This design was run with modified .lib files in place of the original ASAP7 PDK's. Gate delays, capacitances and power were changed (see the excerpt below), so these are not the results of the original ASAP7. The PDK's .lef, .gds and wire RC files are unchanged.

==> src/rtl/button_scan_arbiter.sv <==
// Four-button debouncer sharing one settle-window timer among all buttons.
// A round-robin arbiter picks which unsettled button the timer watches next.
module button_scan_arbiter #(
    parameter logic sim          = 1'b0,
    parameter int   settle_ticks = 10
) (
    input  logic       clk,
    input  logic       reset,
    input  logic [3:0] in,
    output logic [3:0] stable,
    output logic [3:0] press,
    output logic [3:0] release_pulse,
    output logic       busy,
    output logic [1:0] owner
);

    localparam int DIV   = sim ? 2 : 100000;
    localparam int DIV_W = $clog2(DIV);
    localparam int WIN_W = $clog2(settle_ticks + 1);

    typedef enum logic [1:0] {IDLE, WAIT, CHECK} state_t;

    state_t             state_reg, state_next;
    logic [3:0]         sync1_reg, sync_reg;
    logic [DIV_W-1:0]   div_reg;
    logic               tick;
    logic [WIN_W-1:0]   win_reg, win_next;
    logic [1:0]         owner_reg, owner_next;
    logic [1:0]         ptr_reg, ptr_next;
    logic [3:0]         stable_reg, stable_next;
    logic [3:0]         press_reg, press_next;
    logic [3:0]         release_reg, release_next;
    logic [3:0]         cand;
    logic [3:0]         rot_cand;
    logic [1:0]         grant_off;
    logic               grant_valid;

    assign tick = (div_reg == DIV_W'(DIV - 1));
    assign cand = sync_reg ^ stable_reg;

    // Rotate candidates so that offset 0 is the button at ptr.
    for (genvar gi = 0; gi < 4; gi++) begin : g_rot
        assign rot_cand[gi] = cand[ptr_reg + 2'(gi)];
    end

    always_comb begin
        grant_valid = |rot_cand;
        grant_off   = 2'd0;
        if (rot_cand[0])      grant_off = 2'd0;
        else if (rot_cand[1]) grant_off = 2'd1;
        else if (rot_cand[2]) grant_off = 2'd2;
        else if (rot_cand[3]) grant_off = 2'd3;
    end

    always_ff @(posedge clk or negedge reset) begin
        if (!reset) begin
            sync1_reg   <= '0;
            sync_reg    <= '0;
            div_reg     <= '0;
            state_reg   <= IDLE;
            win_reg     <= '0;
            owner_reg   <= '0;
            ptr_reg     <= '0;
            stable_reg  <= '0;
            press_reg   <= '0;
            release_reg <= '0;
        end else begin
            sync1_reg   <= in;
            sync_reg    <= sync1_reg;
            div_reg     <= tick ? '0 : div_reg + 1'b1;
            state_reg   <= state_next;
            win_reg     <= win_next;
            owner_reg   <= owner_next;
            ptr_reg     <= ptr_next;
            stable_reg  <= stable_next;
            press_reg   <= press_next;
            release_reg <= release_next;
        end
    end

    always_comb begin
        state_next   = state_reg;
        win_next     = win_reg;
        owner_next   = owner_reg;
        ptr_next     = ptr_reg;
        stable_next  = stable_reg;
        press_next   = '0;
        release_next = '0;
        case (state_reg)
            IDLE: begin
                if (grant_valid) begin
                    owner_next = ptr_reg + grant_off;
                    win_next   = '0;
                    state_next = WAIT;
                end
            end
            WAIT: begin
                if (tick) begin
                    win_next = win_reg + 1'b1;
                    if (win_reg == WIN_W'(settle_ticks - 1))
                        state_next = CHECK;
                end
            end
            CHECK: begin
                // Only the level seen now counts; a bounce back is dropped silently.
                if (sync_reg[owner_reg] != stable_reg[owner_reg]) begin
                    stable_next[owner_reg] = sync_reg[owner_reg];
                    if (sync_reg[owner_reg])
                        press_next[owner_reg] = 1'b1;
                    else
                        release_next[owner_reg] = 1'b1;
                end
                ptr_next   = owner_reg + 2'd1;
                state_next = IDLE;
            end
            default: state_next = IDLE;
        endcase
    end

    assign stable        = stable_reg;
    assign press         = press_reg;
    assign release_pulse = release_reg;
    assign owner         = owner_reg;
    assign busy          = (state_reg == WAIT) || (state_reg == CHECK);

endmodule

==> config.mk <==
export PLATFORM = asap7
export DESIGN_NAME = button_scan_arbiter
export DESIGN_NICKNAME = d
export VERILOG_FILES = /design/src/rtl/button_scan_arbiter.sv
export SDC_FILE = /design/constraint.sdc
export NUM_CORES = 1
export LEC_CHECK = 0
export BUFFER_PORTS_ARGS = -buffer_cell BUFx2_ASAP7_75t_R
export CAP_MARGIN = 20
export CORE_ASPECT_RATIO = 1.4
export CORE_MARGIN = 1.2
export CORE_UTILIZATION = 50
export CORNER = TC
export DETAILED_ROUTE_END_ITERATION = 7
export PLACE_DENSITY = 0.71
export SYNTH_ARGS = -nofsm -noshare
export SYNTH_HDL_FRONTEND = slang
export SYNTH_SLANG_ARGS = --single-unit
export TC_NLDM_LIB_FILES = /design/modified/asap7sc7p5t_AO_RVT_TT_nldm_211120.lib /design/modified/asap7sc7p5t_INVBUF_RVT_TT_nldm_220122.lib /design/modified/asap7sc7p5t_OA_RVT_TT_nldm_211120.lib /design/modified/asap7sc7p5t_SIMPLE_RVT_TT_nldm_211120.lib /design/modified/asap7sc7p5t_SEQ_RVT_TT_nldm_220123.lib
==> constraint.sdc <==
# times in ps, capacitances in fF
create_clock -name clk -period 450 [get_ports clk]
set_input_delay 22.5 -clock clk [delete_from_list [all_inputs] [get_ports clk]]
set_output_delay 22.5 -clock clk [all_outputs]
set_load 2 [all_outputs]
==> asap7_excerpts/config.mk <==
# Excerpt of asap7/config.mk
# A value set with ?= is a default, which the design's own settings replace.
export DONT_USE_CELLS          = *x1p*_ASAP7* *xp*_ASAP7*
export DONT_USE_CELLS          += SDF* ICG*
export MIN_ROUTING_LAYER       ?= M2
export MIN_CLK_ROUTING_LAYER   ?= M4
export MAX_ROUTING_LAYER       ?= M7
==> asap7_excerpts/tech.lef <==
# Excerpt of asap7/lef/asap7_tech_1x_201209.lef
LAYER M1
  TYPE ROUTING ;
  DIRECTION VERTICAL ;
  PITCH 0.036 ;
  WIDTH 0.018 ;
END M1
LAYER M2
  TYPE ROUTING ;
  DIRECTION HORIZONTAL ;
  WIDTH 0.018 ;
  PITCH 0.045 0.036 ;
END M2
LAYER M3
  TYPE ROUTING ;
  DIRECTION VERTICAL ;
  PITCH 0.036 ;
  WIDTH 0.018 ;
END M3
LAYER M4
  TYPE ROUTING ;
  DIRECTION HORIZONTAL ;
  PITCH 0.048 ;
  WIDTH 0.024 ;
END M4
LAYER M5
  TYPE ROUTING ;
  DIRECTION VERTICAL ;
  PITCH 0.048 ;
  WIDTH 0.024 ;
END M5
LAYER M6
  TYPE ROUTING ;
  DIRECTION HORIZONTAL ;
  PITCH 0.064 ;
  WIDTH 0.032 ;
END M6
LAYER M7
  TYPE ROUTING ;
  DIRECTION VERTICAL ;
  PITCH 0.064 ;
  WIDTH 0.032 ;
  TYPE ROUTING ;
  DIRECTION VERTICAL ;
END M7
# Excerpt of asap7/lef/asap7sc7p5t_28_R_1x_220121a.lef
SITE asap7sc7p5t
  CLASS CORE ;
  SIZE 0.054 BY 0.270 ;
END asap7sc7p5t
==> asap7_excerpts/setRC.tcl <==
# Excerpt of asap7/setRC.tcl
# kohm/um and fF/um, for estimates until the routed wires are extracted.
set_layer_rc -layer M2 -resistance 4.62311E-02 -capacitance 1.84542E-01
set_layer_rc -layer M3 -resistance 3.63251E-02 -capacitance 1.53955E-01
set_layer_rc -layer M4 -resistance 2.03083E-02 -capacitance 1.89434E-01
set_layer_rc -layer M5 -resistance 1.93005E-02 -capacitance 1.71593E-01
set_layer_rc -layer M6 -resistance 1.18619E-02 -capacitance 1.76146E-01
set_layer_rc -layer M7 -resistance 1.25311E-02 -capacitance 1.47030E-01
set_wire_rc -signal -resistance 3.23151E-02 -capacitance 1.73323E-01
set_wire_rc -clock -resistance 5.13971E-02 -capacitance 1.44549E-01
==> asap7_excerpts/modified/cells.lib <==
/* modified .lib: these are not the original PDK's values */
/* Excerpt of the modified library that the flow read. Cells: for some kinds of gate, the type with
   the most total area after synthesis (run 1). It also covers part of the worst setup path after
   synthesis (run 1). Some of that path's arcs have their delay table, with only the index points
   near the path's slews and loads. Of an arc's conditions, only those that set its delay on the
   path are kept. Further tables are examples, with their first few index points only. All files
   have the units and conditions of the first. Everything else is left out. */
/* /design/modified/asap7sc7p5t_AO_RVT_TT_nldm_211120.lib (modified) */
library (asap7sc7p5t_AO_RVT_TT_nldm_211120) {
  delay_model : table_lookup;
  capacitive_load_unit (1,ff);
  leakage_power_unit : "1pW";
  time_unit : "1ps";
  voltage_unit : "1V";
  nom_voltage : 0.7;
  lu_table_template (delay_template_7x7_x1) {
    variable_1 : input_net_transition;
    variable_2 : total_output_net_capacitance;
  }
  cell (AO21x1_ASAP7_75t_R) {
    area : 0.08748;
    leakage_power () {
      value : 80.0798;
    }
    pin (Y) {
      direction : output;
      function : "(A1 * A2) + (B)";
      max_capacitance : 46.08;
    }
    pin (A1) {
      direction : input;
      capacitance : 0.494862;
      rise_capacitance : 0.494862;
      fall_capacitance : 0.487256;
    }
    pin (A2) {
      direction : input;
      capacitance : 0.507318;
      rise_capacitance : 0.507318;
      fall_capacitance : 0.506953;
    }
    pin (B) {
      direction : input;
      capacitance : 0.507956;
      rise_capacitance : 0.502414;
      fall_capacitance : 0.507956;
    }
  }
  cell (AO21x2_ASAP7_75t_R) {
    area : 0.10206;
    pin (Y) {
      direction : output;
      function : "(A1 * A2) + (B)";
      max_capacitance : 92.16;
      timing () {
        related_pin : "B";
        timing_sense : positive_unate;
        timing_type : combinational;
        when : "(!A1 * A2)";
        cell_fall (delay_template_7x7_x1) {
          index_1 ("5, 10, 20");
          index_2 ("1.44, 2.88, 5.76");
          values ( \
            "30.9509, 35.2016, 42.2219", \
            "32.488, 36.7371, 43.7551", \
            "35.6111, 39.8895, 46.9105" \
          );
        }
      }
    }
    pin (A1) {
      direction : input;
      capacitance : 0.495142;
      rise_capacitance : 0.495142;
      fall_capacitance : 0.488402;
    }
    pin (A2) {
      direction : input;
      capacitance : 0.508902;
      rise_capacitance : 0.508902;
      fall_capacitance : 0.508544;
    }
    pin (B) {
      direction : input;
      capacitance : 0.509477;
      rise_capacitance : 0.503033;
      fall_capacitance : 0.509477;
    }
  }
}
/* /design/modified/asap7sc7p5t_INVBUF_RVT_TT_nldm_220122.lib (modified) */
library (asap7sc7p5t_INVBUF_RVT_TT_nldm_211120) {
  lu_table_template (delay_template_7x7_x1) {
    variable_1 : input_net_transition;
    variable_2 : total_output_net_capacitance;
  }
  cell (BUFx2_ASAP7_75t_R) {
    area : 0.0729;
    leakage_power () {
      value : 114.598;
    }
    pin (Y) {
      direction : output;
      function : "A";
      max_capacitance : 92.16;
    }
    pin (A) {
      direction : input;
      capacitance : 0.42208;
      rise_capacitance : 0.42208;
      fall_capacitance : 0.422042;
    }
  }
  cell (BUFx3_ASAP7_75t_R) {
    area : 0.08748;
    pin (Y) {
      direction : output;
      function : "A";
      max_capacitance : 92.16;
      timing () {
        related_pin : "A";
        timing_sense : positive_unate;
        timing_type : combinational;
        cell_fall (delay_template_7x7_x1) {
          index_1 ("20, 40");
          index_2 ("2.88, 5.76");
          values ( \
            "30.2955, 34.966", \
            "38.197, 43.0224" \
          );
        }
      }
    }
    pin (A) {
      direction : input;
      capacitance : 0.497376;
      rise_capacitance : 0.497376;
      fall_capacitance : 0.497357;
    }
  }
  cell (INVx1_ASAP7_75t_R) {
    area : 0.04374;
    leakage_power () {
      value : 30.1837;
    }
    pin (Y) {
      direction : output;
      function : "!A";
      max_capacitance : 46.08;
      timing () {
        related_pin : "A";
        timing_sense : negative_unate;
        timing_type : combinational;
        cell_rise (delay_template_7x7_x1) {
          index_1 ("5, 10, 20");
          index_2 ("0.72, 1.44, 2.88");
          values ( \
            "7.25251, 10.3333, 16.3543", \
            "9.13433, 12.1967, 18.1785", \
            "12.1729, 16.032, 22.2228" \
          );
        }
      }
    }
    pin (A) {
      direction : input;
      capacitance : 0.551736;
      rise_capacitance : 0.551736;
      fall_capacitance : 0.551486;
    }
  }
}
/* /design/modified/asap7sc7p5t_OA_RVT_TT_nldm_211120.lib (modified) */
library (asap7sc7p5t_OA_RVT_TT_nldm_211120) {
  lu_table_template (delay_template_7x7_x1) {
    variable_1 : input_net_transition;
    variable_2 : total_output_net_capacitance;
  }
  cell (OA211x2_ASAP7_75t_R) {
    area : 0.11664;
    leakage_power () {
      value : 68.1318;
    }
    pin (Y) {
      direction : output;
      function : "(A1 * B * C) + (A2 * B * C)";
      max_capacitance : 92.16;
      timing () {
        related_pin : "A2";
        timing_sense : positive_unate;
        timing_type : combinational;
        cell_fall (delay_template_7x7_x1) {
          index_1 ("20, 40, 80");
          index_2 ("1.44, 2.88");
          values ( \
            "40.8046, 45.3124", \
            "48.3976, 52.8495", \
            "60.7553, 65.4353" \
          );
        }
      }
    }
    pin (A1) {
      direction : input;
      capacitance : 0.473449;
      rise_capacitance : 0.468629;
      fall_capacitance : 0.473449;
    }
    pin (A2) {
      direction : input;
      capacitance : 0.501401;
      rise_capacitance : 0.501151;
      fall_capacitance : 0.501401;
    }
    pin (B) {
      direction : input;
      capacitance : 0.381998;
      rise_capacitance : 0.381998;
      fall_capacitance : 0.375923;
    }
    pin (C) {
      direction : input;
      capacitance : 0.39232;
      rise_capacitance : 0.39232;
      fall_capacitance : 0.38398;
    }
  }
}
/* /design/modified/asap7sc7p5t_SIMPLE_RVT_TT_nldm_211120.lib (modified) */
library (asap7sc7p5t_SIMPLE_RVT_TT_nldm_211120) {
  lu_table_template (delay_template_7x7_x1) {
    variable_1 : input_net_transition;
    variable_2 : total_output_net_capacitance;
  }
  power_lut_template (power_template_7x7_x1) {
    variable_1 : input_transition_time;
    variable_2 : total_output_net_capacitance;
  }
  cell (AND2x2_ASAP7_75t_R) {
    area : 0.08748;
    leakage_power () {
      value : 85.378;
    }
    pin (Y) {
      direction : output;
      function : "(A * B)";
      max_capacitance : 92.16;
      timing () {
        related_pin : "A";
        timing_sense : positive_unate;
        timing_type : combinational;
        cell_rise (delay_template_7x7_x1) {
          index_1 ("5, 10");
          index_2 ("1.44, 2.88");
          values ( \
            "20.7989, 24.6342", \
            "22.0954, 25.9191" \
          );
        }
      }
    }
    pin (A) {
      direction : input;
      capacitance : 0.401161;
      rise_capacitance : 0.401161;
      fall_capacitance : 0.390185;
    }
    pin (B) {
      direction : input;
      capacitance : 0.436847;
      rise_capacitance : 0.436601;
      fall_capacitance : 0.436847;
    }
  }
  cell (NAND2x1_ASAP7_75t_R) {
    area : 0.08748;
    leakage_power () {
      value : 40.1436;
    }
    pin (Y) {
      direction : output;
      function : "(!A) + (!B)";
      max_capacitance : 46.08;
      timing () {
        related_pin : "A";
        timing_sense : negative_unate;
        timing_type : combinational;
        cell_rise (delay_template_7x7_x1) {
          index_1 ("5, 10, 20");
          index_2 ("0.72, 1.44, 2.88");
          values ( \
            "10.6884, 13.7415, 19.6965", \
            "12.4553, 15.6086, 21.5437", \
            "16.2232, 19.3171, 25.3257" \
          );
        }
      }
      internal_power () {
        related_pin : "B";
        rise_power (power_template_7x7_x1) {
          index_1 ("5, 10, 20");
          index_2 ("0.72, 1.44");
          values ( \
            "0.155116, 0.161286", \
            "0.149014, 0.153848", \
            "0.142977, 0.146655" \
          );
        }
      }
    }
    pin (A) {
      direction : input;
      capacitance : 0.821852;
      rise_capacitance : 0.821852;
      fall_capacitance : 0.791796;
    }
    pin (B) {
      direction : input;
      capacitance : 0.821975;
      rise_capacitance : 0.82074;
      fall_capacitance : 0.821975;
    }
  }
  cell (NOR2x1_ASAP7_75t_R) {
    area : 0.08748;
    leakage_power () {
      value : 47.5964;
    }
    pin (Y) {
      direction : output;
      function : "(!A * !B)";
      max_capacitance : 46.08;
      timing () {
        related_pin : "A";
        timing_sense : negative_unate;
        timing_type : combinational;
        cell_rise (delay_template_7x7_x1) {
          index_1 ("5, 10, 20");
          index_2 ("0.72, 1.44");
          values ( \
            "13.2945, 17.3134", \
            "15.4483, 19.4989", \
            "18.8679, 23.3752" \
          );
        }
      }
    }
    pin (A) {
      direction : input;
      capacitance : 0.700952;
      rise_capacitance : 0.67462;
      fall_capacitance : 0.700952;
    }
    pin (B) {
      direction : input;
      capacitance : 0.712026;
      rise_capacitance : 0.712026;
      fall_capacitance : 0.710297;
    }
  }
  cell (OR4x1_ASAP7_75t_R) {
    area : 0.10206;
    leakage_power () {
      value : 75.5029;
    }
    pin (Y) {
      direction : output;
      function : "(A) + (B) + (C) + (D)";
      max_capacitance : 46.08;
      timing () {
        related_pin : "C";
        timing_sense : positive_unate;
        timing_type : combinational;
        cell_fall (delay_template_7x7_x1) {
          index_1 ("20, 40");
          index_2 ("1.44, 2.88, 5.76");
          values ( \
            "62.9692, 72.589, 88.715", \
            "68.5832, 78.1874, 94.2811" \
          );
        }
      }
    }
    pin (A) {
      direction : input;
      capacitance : 0.465016;
      rise_capacitance : 0.465016;
      fall_capacitance : 0.462148;
    }
    pin (B) {
      direction : input;
      capacitance : 0.430447;
      rise_capacitance : 0.422038;
      fall_capacitance : 0.430447;
    }
    pin (C) {
      direction : input;
      capacitance : 0.427266;
      rise_capacitance : 0.418883;
      fall_capacitance : 0.427266;
    }
    pin (D) {
      direction : input;
      capacitance : 0.442441;
      rise_capacitance : 0.432738;
      fall_capacitance : 0.442441;
    }
  }
  cell (TIEHIx1_ASAP7_75t_R) {
    area : 0.04374;
    leakage_power () {
      value : 0.385807;
    }
    pin (H) {
      direction : output;
      function : "1";
    }
  }
  cell (XOR2x2_ASAP7_75t_R) {
    area : 0.16038;
    leakage_power () {
      value : 105.29;
    }
    pin (Y) {
      direction : output;
      function : "(A * !B) + (!A * B)";
      max_capacitance : 92.16;
      timing () {
        related_pin : "A";
        timing_sense : positive_unate;
        timing_type : combinational;
        when : "!B";
        cell_rise (delay_template_7x7_x1) {
          index_1 ("5, 10, 20");
          index_2 ("1.44, 2.88");
          values ( \
            "23.7412, 27.7677", \
            "24.9845, 29.0082", \
            "27.2898, 31.2947" \
          );
        }
      }
      internal_power () {
        related_pin : "B";
        when : "!A";
        rise_power (power_template_7x7_x1) {
          index_1 ("5, 10, 20");
          index_2 ("1.44, 2.88, 5.76");
          values ( \
            "0.192117, 0.198125, 0.205806", \
            "0.189398, 0.195738, 0.203525", \
            "0.186694, 0.192339, 0.196861" \
          );
        }
      }
    }
    pin (A) {
      direction : input;
      capacitance : 0.699836;
      rise_capacitance : 0.637752;
      fall_capacitance : 0.699836;
    }
    pin (B) {
      direction : input;
      capacitance : 0.738744;
      rise_capacitance : 0.738744;
      fall_capacitance : 0.732896;
    }
  }
}
/* /design/modified/asap7sc7p5t_SEQ_RVT_TT_nldm_220123.lib (modified) */
library (asap7sc7p5t_SEQ_RVT_TT_nldm_220123) {
  lu_table_template (delay_template_7x7) {
    variable_1 : input_net_transition;
    variable_2 : total_output_net_capacitance;
  }
  power_lut_template (passive_power_template_7x1) {
    variable_1 : input_transition_time;
  }
  cell (DFFASRHQNx1_ASAP7_75t_R) {
    area : 0.37908;
    leakage_power () {
      value : 199.103;
    }
    pin (QN) {
      direction : output;
      function : "IQN";
      max_capacitance : 46.08;
      timing () {
        related_pin : "CLK";
        timing_sense : non_unate;
        timing_type : rising_edge;
        cell_fall (delay_template_7x7) {
          index_1 ("5, 10");
          index_2 ("2.88, 5.76");
          values ( \
            "82.0036, 98.3873", \
            "84.1134, 100.497" \
          );
        }
      }
    }
    pin (CLK) {
      direction : input;
      capacitance : 0.402722;
      rise_capacitance : 0.402722;
      fall_capacitance : 0.401154;
      internal_power () {
        when : "(!D * !RESETN * !SETN * !QN)";
        rise_power (passive_power_template_7x1) {
          index_1 ("5, 10, 20");
          values ( \
            "0.202931, 0.200722, 0.197013" \
          );
        }
      }
    }
    pin (D) {
      direction : input;
      capacitance : 0.488661;
      rise_capacitance : 0.488661;
      fall_capacitance : 0.486117;
    }
    pin (RESETN) {
      direction : input;
      capacitance : 0.643617;
      rise_capacitance : 0.643617;
      fall_capacitance : 0.641472;
    }
    pin (SETN) {
      direction : input;
      capacitance : 0.939122;
      rise_capacitance : 0.937199;
      fall_capacitance : 0.939122;
    }
    ff (IQN,IQNN) {
      clear : "!SETN";
      clocked_on : "CLK";
      next_state : "!D";
      preset : "!RESETN";
    }
  }
}
Results with the modified .lib:
# ---- Yosys cells after proc, flatten, opt, wreduce, memory -nomap -nowiden
# Index checks and enable logic that the tools add are counted.
dict set report totals {
  word_cells 74
  regBits 47
  out_inout_bits 15
  romBits 0
  input_bits 6
  n_memories 0
  ram_bits 0
  latch_bits 0
}
dict set report classes {
  n_reduce_logical 9
  n_mul 0
  bitwise 1
  n_addsub 7
  n_mux 33
  div 0
  shifts 0
  order_cmp 6
  n_eq_ne 8
}
# op n
set op_table {}
lappend op_table {{4-bit two-way mux} 8}
lappend op_table {{17-bit by 1-bit adder with 17-bit output (second input constant)} 1}
lappend op_table {{17-bit equality test (second input constant)} 1}
lappend op_table {{17-bit two-way mux} 1}
lappend op_table {{2-bit by 3-bit less-than comparator with 1-bit output (second input constant)} 5}
lappend op_table {{2-bit two-way mux} 7}
lappend op_table {{1-bit binary-select mux with 2-bit select} 6}
lappend op_table {{4-bit case mux with 2 select lines} 1}
lappend op_table {{1-bit two-way mux} 7}
lappend op_table {{2-bit inequality test (second input constant)} 3}
lappend op_table {{3-bit AND reduction} 2}
lappend op_table {{2-bit by 1-bit adder with 2-bit output (second input constant)} 2}
lappend op_table {{2-bit adder (second input constant)} 2}
lappend op_table {{4-bit by 1-bit adder with 4-bit output (second input constant)} 1}
lappend op_table {{4-bit bitwise mux} 1}
lappend op_table {{4-bit equality test (second input constant)} 1}
lappend op_table {{2-bit case mux with 2 select lines} 1}
lappend op_table {{2-bit AND reduction} 2}
lappend op_table {{4-bit OR reduction} 1}
lappend op_table {{4-bit XOR} 1}
lappend op_table {{2-bit adder} 1}
lappend op_table {{1-bit demux with 2-bit select} 1}
lappend op_table {{2-bit by 1-bit equality test with 1-bit output (second input constant)} 1}
lappend op_table {{2-bit equality test (second input constant)} 1}
lappend op_table {{other kinds (6)} 6}

# ---- Logic depth before layout (Yosys ltp)
# Gate-level depths: netlist (run 1).
dict set report logic_depth {
  ltp_word 8
  ltp_mapped 7
  mapped_depth_nobuf 5
}

# ---- Least setup slack after synthesis (run 1)
# No wires, ideal clock.
dict set report synth_path {
  path_kind {register to register}
  from {reg div_reg[0]}
  to {reg div_reg[16]}
  slack_ps 15.4
  synth_period_minus_slack_ps 434.6
  setup_time_ps 10.7
  path_buffers 1
  arrival_time_ps 423.9
  t_required_ps 439.3
  stages_incl_launch_ff 7
  path_cell_list {DFFASRHQNx1 OR5x1 OR5x1 BUFx3 OR4x1 OA211x2 AO21x2}
}
dict set report synth_between {
  elab_chain_cells 2
  word_cells_on_any_way 3
  classes_between {1 x add/sub; 1 x eq/ne; 1 x mux}
}
# item line
set synth_lines {}
lappend synth_lines {{from (decl)} 25} ;# logic [DIV_W-1:0] div_reg;
lappend synth_lines {{from (signal assigned)} 70} ;# div_reg <= tick ? '0 : div_reg + 1'b1;
lappend synth_lines {{17-bit by 1-bit adder with 17-bit output / 17-bit equality test (equally long branches)} {70, 38}}
lappend synth_lines {{17-bit two-way mux *} 70}
# Every way passes the cells marked *; elsewhere a longest branch is shown, timed or not.
# A chain may end at the register's enable or synchronous reset.

# ---- Worst setup path after layout (run 1)
dict set report layout_path {
  from {reg div_reg[2]}
  to {reg div_reg[15]}
}
# The elaborated chain is that of the path after synthesis.

# ---- The excerpt's cells in the synthesized netlist (run 1)
# cell n total_area_um2
set synth_cell_usage {}
lappend synth_cell_usage {DFFASRHQNx1 47 17.817}
lappend synth_cell_usage {XOR2x2 12 1.925}
lappend synth_cell_usage {NAND2x1 17 1.487}
lappend synth_cell_usage {INVx1 31 1.356}
lappend synth_cell_usage {AND2x2 13 1.137}
lappend synth_cell_usage {AO21x1 11 0.962}
lappend synth_cell_usage {OA211x2 8 0.933}
lappend synth_cell_usage {NOR2x1 10 0.875}
lappend synth_cell_usage {OR4x1 7 0.714}
lappend synth_cell_usage {BUFx2 7 0.510}
lappend synth_cell_usage {AO21x2 1 0.102}
lappend synth_cell_usage {BUFx3 1 0.087}
lappend synth_cell_usage {TIEHIx1 1 0.044}
lappend synth_cell_usage {{types not in the excerpt (15)} 59 6.444}
lappend synth_cell_usage {{all cells} 225 34.394}

# ---- Slew, load and delay along the worst setup path after synthesis (run 1)
# No wires, ideal clock.
dict set report synth_launch {
  path_kind {register to register}
  launch_clock_arrival_ps 0.0
}
# cell arc edges input_transition_ps output_load_fF cell_delay_ps t_out_ps
set synth_path_arcs {}
lappend synth_path_arcs {DFFASRHQNx1 {CLK -> QN} {rise -> fall} 0.0 2.97 80.4 80.4}
lappend synth_path_arcs {OR5x1 {E -> Y} {fall -> fall} 47.3 2.91 94.2 174.6}
lappend synth_path_arcs {OR5x1 {E -> Y} {fall -> fall} 46.4 0.50 74.5 249.0}
lappend synth_path_arcs {BUFx3 {A -> Y} {fall -> fall} 21.7 5.06 34.5 283.6}
lappend synth_path_arcs {OR4x1 {C -> Y} {fall -> fall} 20.1 1.94 66.4 349.9}
lappend synth_path_arcs {OA211x2 {A2 -> Y} {fall -> fall} 33.5 0.51 43.0 393.0}
lappend synth_path_arcs {AO21x2 {B -> Y} {fall -> fall} 14.1 0.49 31.0 423.9}
dict set report synth_path_end {
  arrival_time_ps 423.9
  t_required_ps 439.3
  slack_ps 15.4
}

Results with the modified .lib:
==> flow_summary_export.csv, run 1 <==
group,metric,value,unit
sta,worstMarginPinSlew,216,ps
critical_path,r2r-start,"div_reg[2]$_DFF_PN0_",
sta,slew_viol_final,0,
layout,antenna_cells,0,
synth,yosysWarnings,1,
global_routing,grt_use_total,6.03,%
pwr,swShare,36.7,%
pwr,power.leakage,0.0185,uW
floorplanning,start_util,52.2,%
cts,cts_setup_buffers,0,
detailed_routing,wl,525,um
synth,netlist-cell-type-count,28,
pwr,p_per_area,3160,nW/um^2
global_routing,grt_max_degree,48,
cts,cts_resized,0,
floorplanning,core,65.8,um^2
detailed_routing,via_count,2157,
layout,final_cell_count_no_fill,379,
pwr,power.switching,47.9,uW
hold_path,hp-class,"input pin to async pin",
synth,synth-compound-area-share,13.0,%
layout,areaGrowthSynthToFinish,20.2,%
detailed_routing,drt-wirelength-per-cell,1.39,um
critical_path,regToRegSetupSlack,34,ps
detailed_routing,drtIter0Drc,51,
global_routing,grt.overflow.total,0,
cts,clk_latency,69,ps
floorplanning,rows,35,
pwr,ir_worst_vdd,1.56,mV
pwr,p_seq_share,45.9,%
sta,hold_viol,0,
sta,slew_headroom,32.4,%
pwr,power_frac_comb,13.2,%
sta,grt_setup_unrepaired,"false",
synth,async_flop_share,100,%
critical_path,worstSetupPathType,"flop to flop",
sta,fin_skew,8.29,ps
critical_path,endpoint_kind,"flop",
critical_path,crit_path_start_kind,"flop",
detailed_routing,m3_length,292,um
synth,syn_avg_cell_area,0.153,um^2
sta,max_freq,2400,MHz
global_routing,grt_pass1_wl,912,um
cts,hold_buffers,13,
floorplanning,io_pins,21,
placement,dpl.hpwl,385,um
run_status,outcome,"finished, final reports clean",
layout,final_util,62.8,%
detailed_routing,first_pass_iters,4,
pwr,clock_power_share,41.0,%
synth,ys_ff_latch,47,
sta,finalCritPeriodShare,92.5,%
sta,fin_crit,416,ps
synth,synth_comb_area_leader,"simple AND/OR/NAND/NOR gates",
synth,synthCells,225,
critical_path,crit_path_max_fanout,5,
critical_path,critPathRequiredTime,504,ps
layout,fin_nets,314,
layout,drive_above_1_share,30.7,%
cts,cts_tree,"done",
synth,synth_area,34.4,um^2
critical_path,startpoint,"div_reg[2]$_DFF_PN0_",
synth,ys.flop_type,"DFFASRHQNx1",
critical_path,regToRegEndpoint,"div_reg[15]$_DFF_PN0_",
sta,setup_viol_count_final,0,
placement,dp.cells,358,
cts,clock_tree.buffer_depth,2,
placement,port_buffers,20,
detailed_routing,m2Wirelength,188,um
global_routing,grt_pass1_vias,2050,
synth,yosys.area_share.adder,0,%
critical_path,rr_worst_depth,5,
pwr,intPower,82.6,uW
layout,layout_common_cells,"DFFASRHQNx1 (47), TIEHIx1 (47), BUFx2 (38), INVx1 (31), NAND2x1 (17)",
placement,gp_congestion,0.506,
detailed_routing,ant_nets,0,
flow_run,cap_violations,0,
synth,synthXorXnorAreaFrac,6.99,%
floorplanning,dieHeight,12.2,um
detailed_routing,vias_per_cell,5.69,
sta,tns,0,ps
cts,htreeDepth,2,
critical_path,critPathArrivalTime,470,ps
detailed_routing,drc,0,
synth,yosys.area_share.simple,22.4,%
floorplanning,die_w,9.41,um
cts,numCtsBuffers,5,
layout,largest_register_ffs,17,
cts,cts_sinks,47,
cts,clk_pin_slew_worst_paths,51,ps
floorplanning,die_area,115,um^2
cts,root_buffer,"BUFx2",
detailed_routing,route.m4.wl,27,um
critical_path,critPathCapture,"div_reg[15]$_DFF_PN0_",
synth,synth_seq_area_share,51.8,%
-- cell type report --
class | count | area (um^2)
Timing Repair Buffer | 38 | 2.84
Tap cell | 70 | 2.04
Tie cell | 47 | 2.06
Clock buffer | 6 | 0.481
Clock inverter | 2 | 0.175
Inverter | 31 | 1.36
Sequential cell | 47 | 17.8
Fill cell | 355 | 24.5
Multi-Input combinational cell | 138 | 14.6
-- metrics by stage --
step           worst slack (ps)  hold slack (ps)  total power, uW  cell area (um^2)
2_1_floorplan              15.4            -3.32             73.2              36.4
3_3_place_gp               44.5             29.6             77.5              39.7
3_5_place_dp               41.3             29.7             77.6              39.7
4_1_cts                    33.5             5.89              132              41.3
5_1_grt                    19.3             3.34              137              41.3
6_report                   33.9             5.43              131              41.3
-- worst max-delay path, stage by stage (launching register included) --
cell and delay, ps:
DFFASRHQNx1 92, OR5x1 94, OR5x1 81, OR4x1 71
XOR2x2 43, AND2x2 20
-- worst min-delay path by stage --
stage / from / endpoint
final: reset / div_reg[9]$_DFF_PN0_
after global routing: in[0] / sync1_reg[0]$_DFF_PN0_
after detailed placement: in[2] / sync1_reg[2]$_DFF_PN0_
after global placement: in[1] / sync1_reg[1]$_DFF_PN0_
after floorplan: reset / div_reg[0]$_DFF_PN0_
after CTS: reset / sync1_reg[1]$_DFF_PN0_
-- synthesized netlist by cell type (3+ instances only) --
| cell | number | share of area (%) |
|---|---|---|
| AND2x2 | 13 | 3.3 |
| AND3x1 | 11 | 2.8 |
| AND4x1 | 5 | 1.5 |
| AO21x1 | 11 | 2.8 |
| AOI21x1 | 5 | 1.7 |
| BUFx2 | 7 | 1.5 |
| DFFASRHQNx1 | 47 | 52 |
| INVx1 | 31 | 3.9 |
| NAND2x1 | 17 | 4.3 |
| NOR2x1 | 10 | 2.5 |
| OA211x2 | 8 | 2.7 |
| OA21x2 | 7 | 2.1 |
| OAI21x1 | 5 | 1.7 |
| OR2x2 | 5 | 1.3 |
| OR3x1 | 6 | 1.5 |
| OR4x1 | 7 | 2.1 |
| OR5x1 | 4 | 1.4 |
| XNOR2x2 | 3 | 1.4 |
| XOR2x2 | 12 | 5.6 |
-- power groups by stage --
stage               logic (uW)  registers, uW  clock network [uW]
detailed placement        15.4           62.2                   0
CTS                       17.1           59.9                55.4
global placement          15.3           62.2                   0
finish                    17.2           59.9                53.5
global route              18.6           60.1                58.6
floorplan                 12.0           61.2                   0
-- logic make-up (layout without fill, tap and decap cells) --
logic type | Yosys count | in the layout
AO/OA/AOI/OAI | 41 | 41
buffers and inverters | 39 | 77
other | 1 | 47
AND/OR/NAND/NOR | 82 | 82
flip-flops | 47 | 47
XOR/XNOR | 15 | 15
-- layer usage --
| layer | GRT usage [%] | up-vias | share of wire, % |
|---|---|---|---|
| M1 | - | 865 | - |
| M7 | 0 | - | 0 |
| M5 | 2.20 | 0 | 3.0 |
| M3 | 13.4 | 72 | 56 |
| M4 | 1.64 | 19 | 5.1 |
| M2 | 11.9 | 1201 | 36 |
| M6 | 0 | 0 | 0 |
(Power assumes the default switching activity.)
==> run 2, diff against run 1 <==
--- a/config.mk
+++ b/config.mk
@@ -12,7 +12,8 @@
 export CORE_UTILIZATION = 50
 export CORNER = TC
 export DETAILED_ROUTE_END_ITERATION = 7
-export PLACE_DENSITY = 0.71
+export PLACE_DENSITY = 0.7
+export RECOVER_POWER = 25
 export SYNTH_ARGS = -nofsm -noshare
 export SYNTH_HDL_FRONTEND = slang
 export SYNTH_SLANG_ARGS = --single-unit
==> constraint.sdc (replaced) <==
# times in ps, capacitances in fF
create_clock -name clk -period 450 [get_ports clk]
set_input_delay 90 -clock clk [delete_from_list [all_inputs] [get_ports clk]]
set_output_delay 90 -clock clk [all_outputs]
set_load 2 [all_outputs]
Results with the modified .lib:
==> flow_summary_export.csv, run 2 (synthesized netlist as in run 1, its figures left out) <==
group,metric,value,unit
cts,clk_pin_slew_worst_paths,52,ps
floorplanning,die_w,9.41,um
sta,max_freq,2380,MHz
detailed_routing,wl,502,um
global_routing,grt_pass1_vias,2024,
critical_path,cp_slowest_cell,"OR5x1",
floorplanning,io_pins,21,
global_routing,grt_use_total,5.96,%
critical_path,endpoint_kind,"flop",
sta,slew_headroom,31.7,%
detailed_routing,vias_per_cell,5.76,
pwr,power.leakage,0.0177,uW
pwr,ir_worst_vdd,1.26,mV
cts,cts_resized,0,
floorplanning,start_util,52.2,%
critical_path,critical-path-max-stage-delay,94,ps
detailed_routing,first_pass_iters,3,
sta,finalCritPeriodShare,93.2,%
layout,antenna_cells,0,
detailed_routing,drt-wirelength-per-cell,1.37,um
cts,cts_sinks,47,
hold_path,hp-class,"input pin to flop",
detailed_routing,ant_nets,0,
pwr,p_per_area,3170,nW/um^2
critical_path,critPathArrivalTime,473,ps
pwr,total_power,129,uW
floorplanning,core,65.8,um^2
critical_path,critPathRequiredTime,504,ps
flow_run,cap_violations,0,
cts,root_buffer,"BUFx2",
sta,setup_viol_count_final,0,
sta,grt_setup_unrepaired,"false",
cts,hold_buffers,0,
global_routing,grt_max_degree,48,
sta,worstMarginPinSlew,219,ps
layout,layout_common_cells,"DFFASRHQNx1 (47), TIEHIx1 (47), INVx1 (31), BUFx2 (25), NAND2x1 (17)",
critical_path,crit_path_start_kind,"flop",
sta,fin_crit,419,ps
cts,clock_tree.buffer_depth,2,
critical_path,crit_chain,"OR5x1 -> OR5x1 -> OR4x1 -> XOR2x2 -> AND2x2",
sta,hold_viol,0,
detailed_routing,m3_length,270,um
global_routing,grt.overflow.total,0,
run_status,outcome,"finished, final reports clean",
placement,dpl.hpwl,386,um
cts,clk_latency,69,ps
critical_path,crit_path_max_fanout,5,
cts,numCtsBuffers,5,
detailed_routing,m2Wirelength,188,um
floorplanning,dieHeight,12.2,um
cts,cts_tree,"done",
detailed_routing,route.m4.wl,27,um
detailed_routing,drc,0,
layout,drive_above_1_share,27.7,%
layout,final_util,61.7,%
sta,tns,0,ps
placement,gp_congestion,0.500,
critical_path,crit_top_cell,"OR5x1",
sta,fin_skew,7.59,ps
cts,cts_setup_buffers,0,
placement,port_buffers,20,
critical_path,worstSetupPathType,"flop to flop",
detailed_routing,highest_layer,"M5",
detailed_routing,drtIter0Drc,47,
sta,slew_viol_final,0,
floorplanning,die_area,115,um^2
floorplanning,rows,35,
layout,fin_nets,301,
global_routing,grt_pass1_wl,908,um
layout,largest_register_ffs,17,
cts,htreeDepth,2,
layout,areaGrowthSynthToFinish,18.0,%
detailed_routing,via_count,2109,
==> run 2: power by group <==
group | internal (uW) | total (uW) | switching, uW
clock network | 15.3 | 53.5 | 38.2
registers | 58.2 | 59.9 | 1.62
logic | 5.55 | 15.4 | 9.83
==> run 2: final cells by class <==
class	count	area (um^2)
Clock inverter	3	0.481
Tap cell	70	2.04
Sequential cell	47	17.8
Tie cell	47	2.06
Multi-Input combinational cell	138	14.6
Timing Repair Buffer	25	1.90
Clock buffer	5	0.365
Inverter	31	1.36
Fill cell	383	25.2
==> run 2: metal layers <==
layer | vias up | global-route usage [%]
M1 | 839 | -
M2 | 1179 | 13.0
M3 | 75 | 12.4
M4 | 16 | 1.60
M5 | 0 | 2.02
M6 | 0 | 0
M7 | - | 0
==> run 2: worst paths after layout <==
path	startpoint	endpoint	slack, ps	cells past startpoint
max	div_reg[2]$_DFF_PN0_	div_reg[15]$_DFF_PN0_	31	5
min	in[3]	sync1_reg[3]$_DFF_PN0_	10	1
max reg2reg	div_reg[2]$_DFF_PN0_	div_reg[15]$_DFF_PN0_	31	5
max in group asynchronous	reset	win_reg[0]$_DFFE_PN0P_	352	1
min reg2reg	sync1_reg[0]$_DFF_PN0_	sync_reg[0]$_DFF_PN0_	54	1
min in group asynchronous	reset	sync1_reg[2]$_DFF_PN0_	51	1
==> run 2: per-stage QoR <==
stage	hold WS, ps	instance area, um^2	std cells	setup slack, ps
2_1_floorplan	55.6	36.4	271	15.4
3_3_place_gp	55.6	39.7	358	43.4
3_5_place_dp	56.0	39.7	358	39.5
4_1_cts	7.34	40.6	366	29.2
5_1_grt	2.96	40.6	366	17.1
6_report	9.94	40.6	366	30.7
==> run 2: critical path: cells and delay by family (launching register included) <==
family | cells | cell delay, ps
and+or+nand+nor | 4 | 266
xor gates and xnor gates | 1 | 43
DFF | 1 | 94
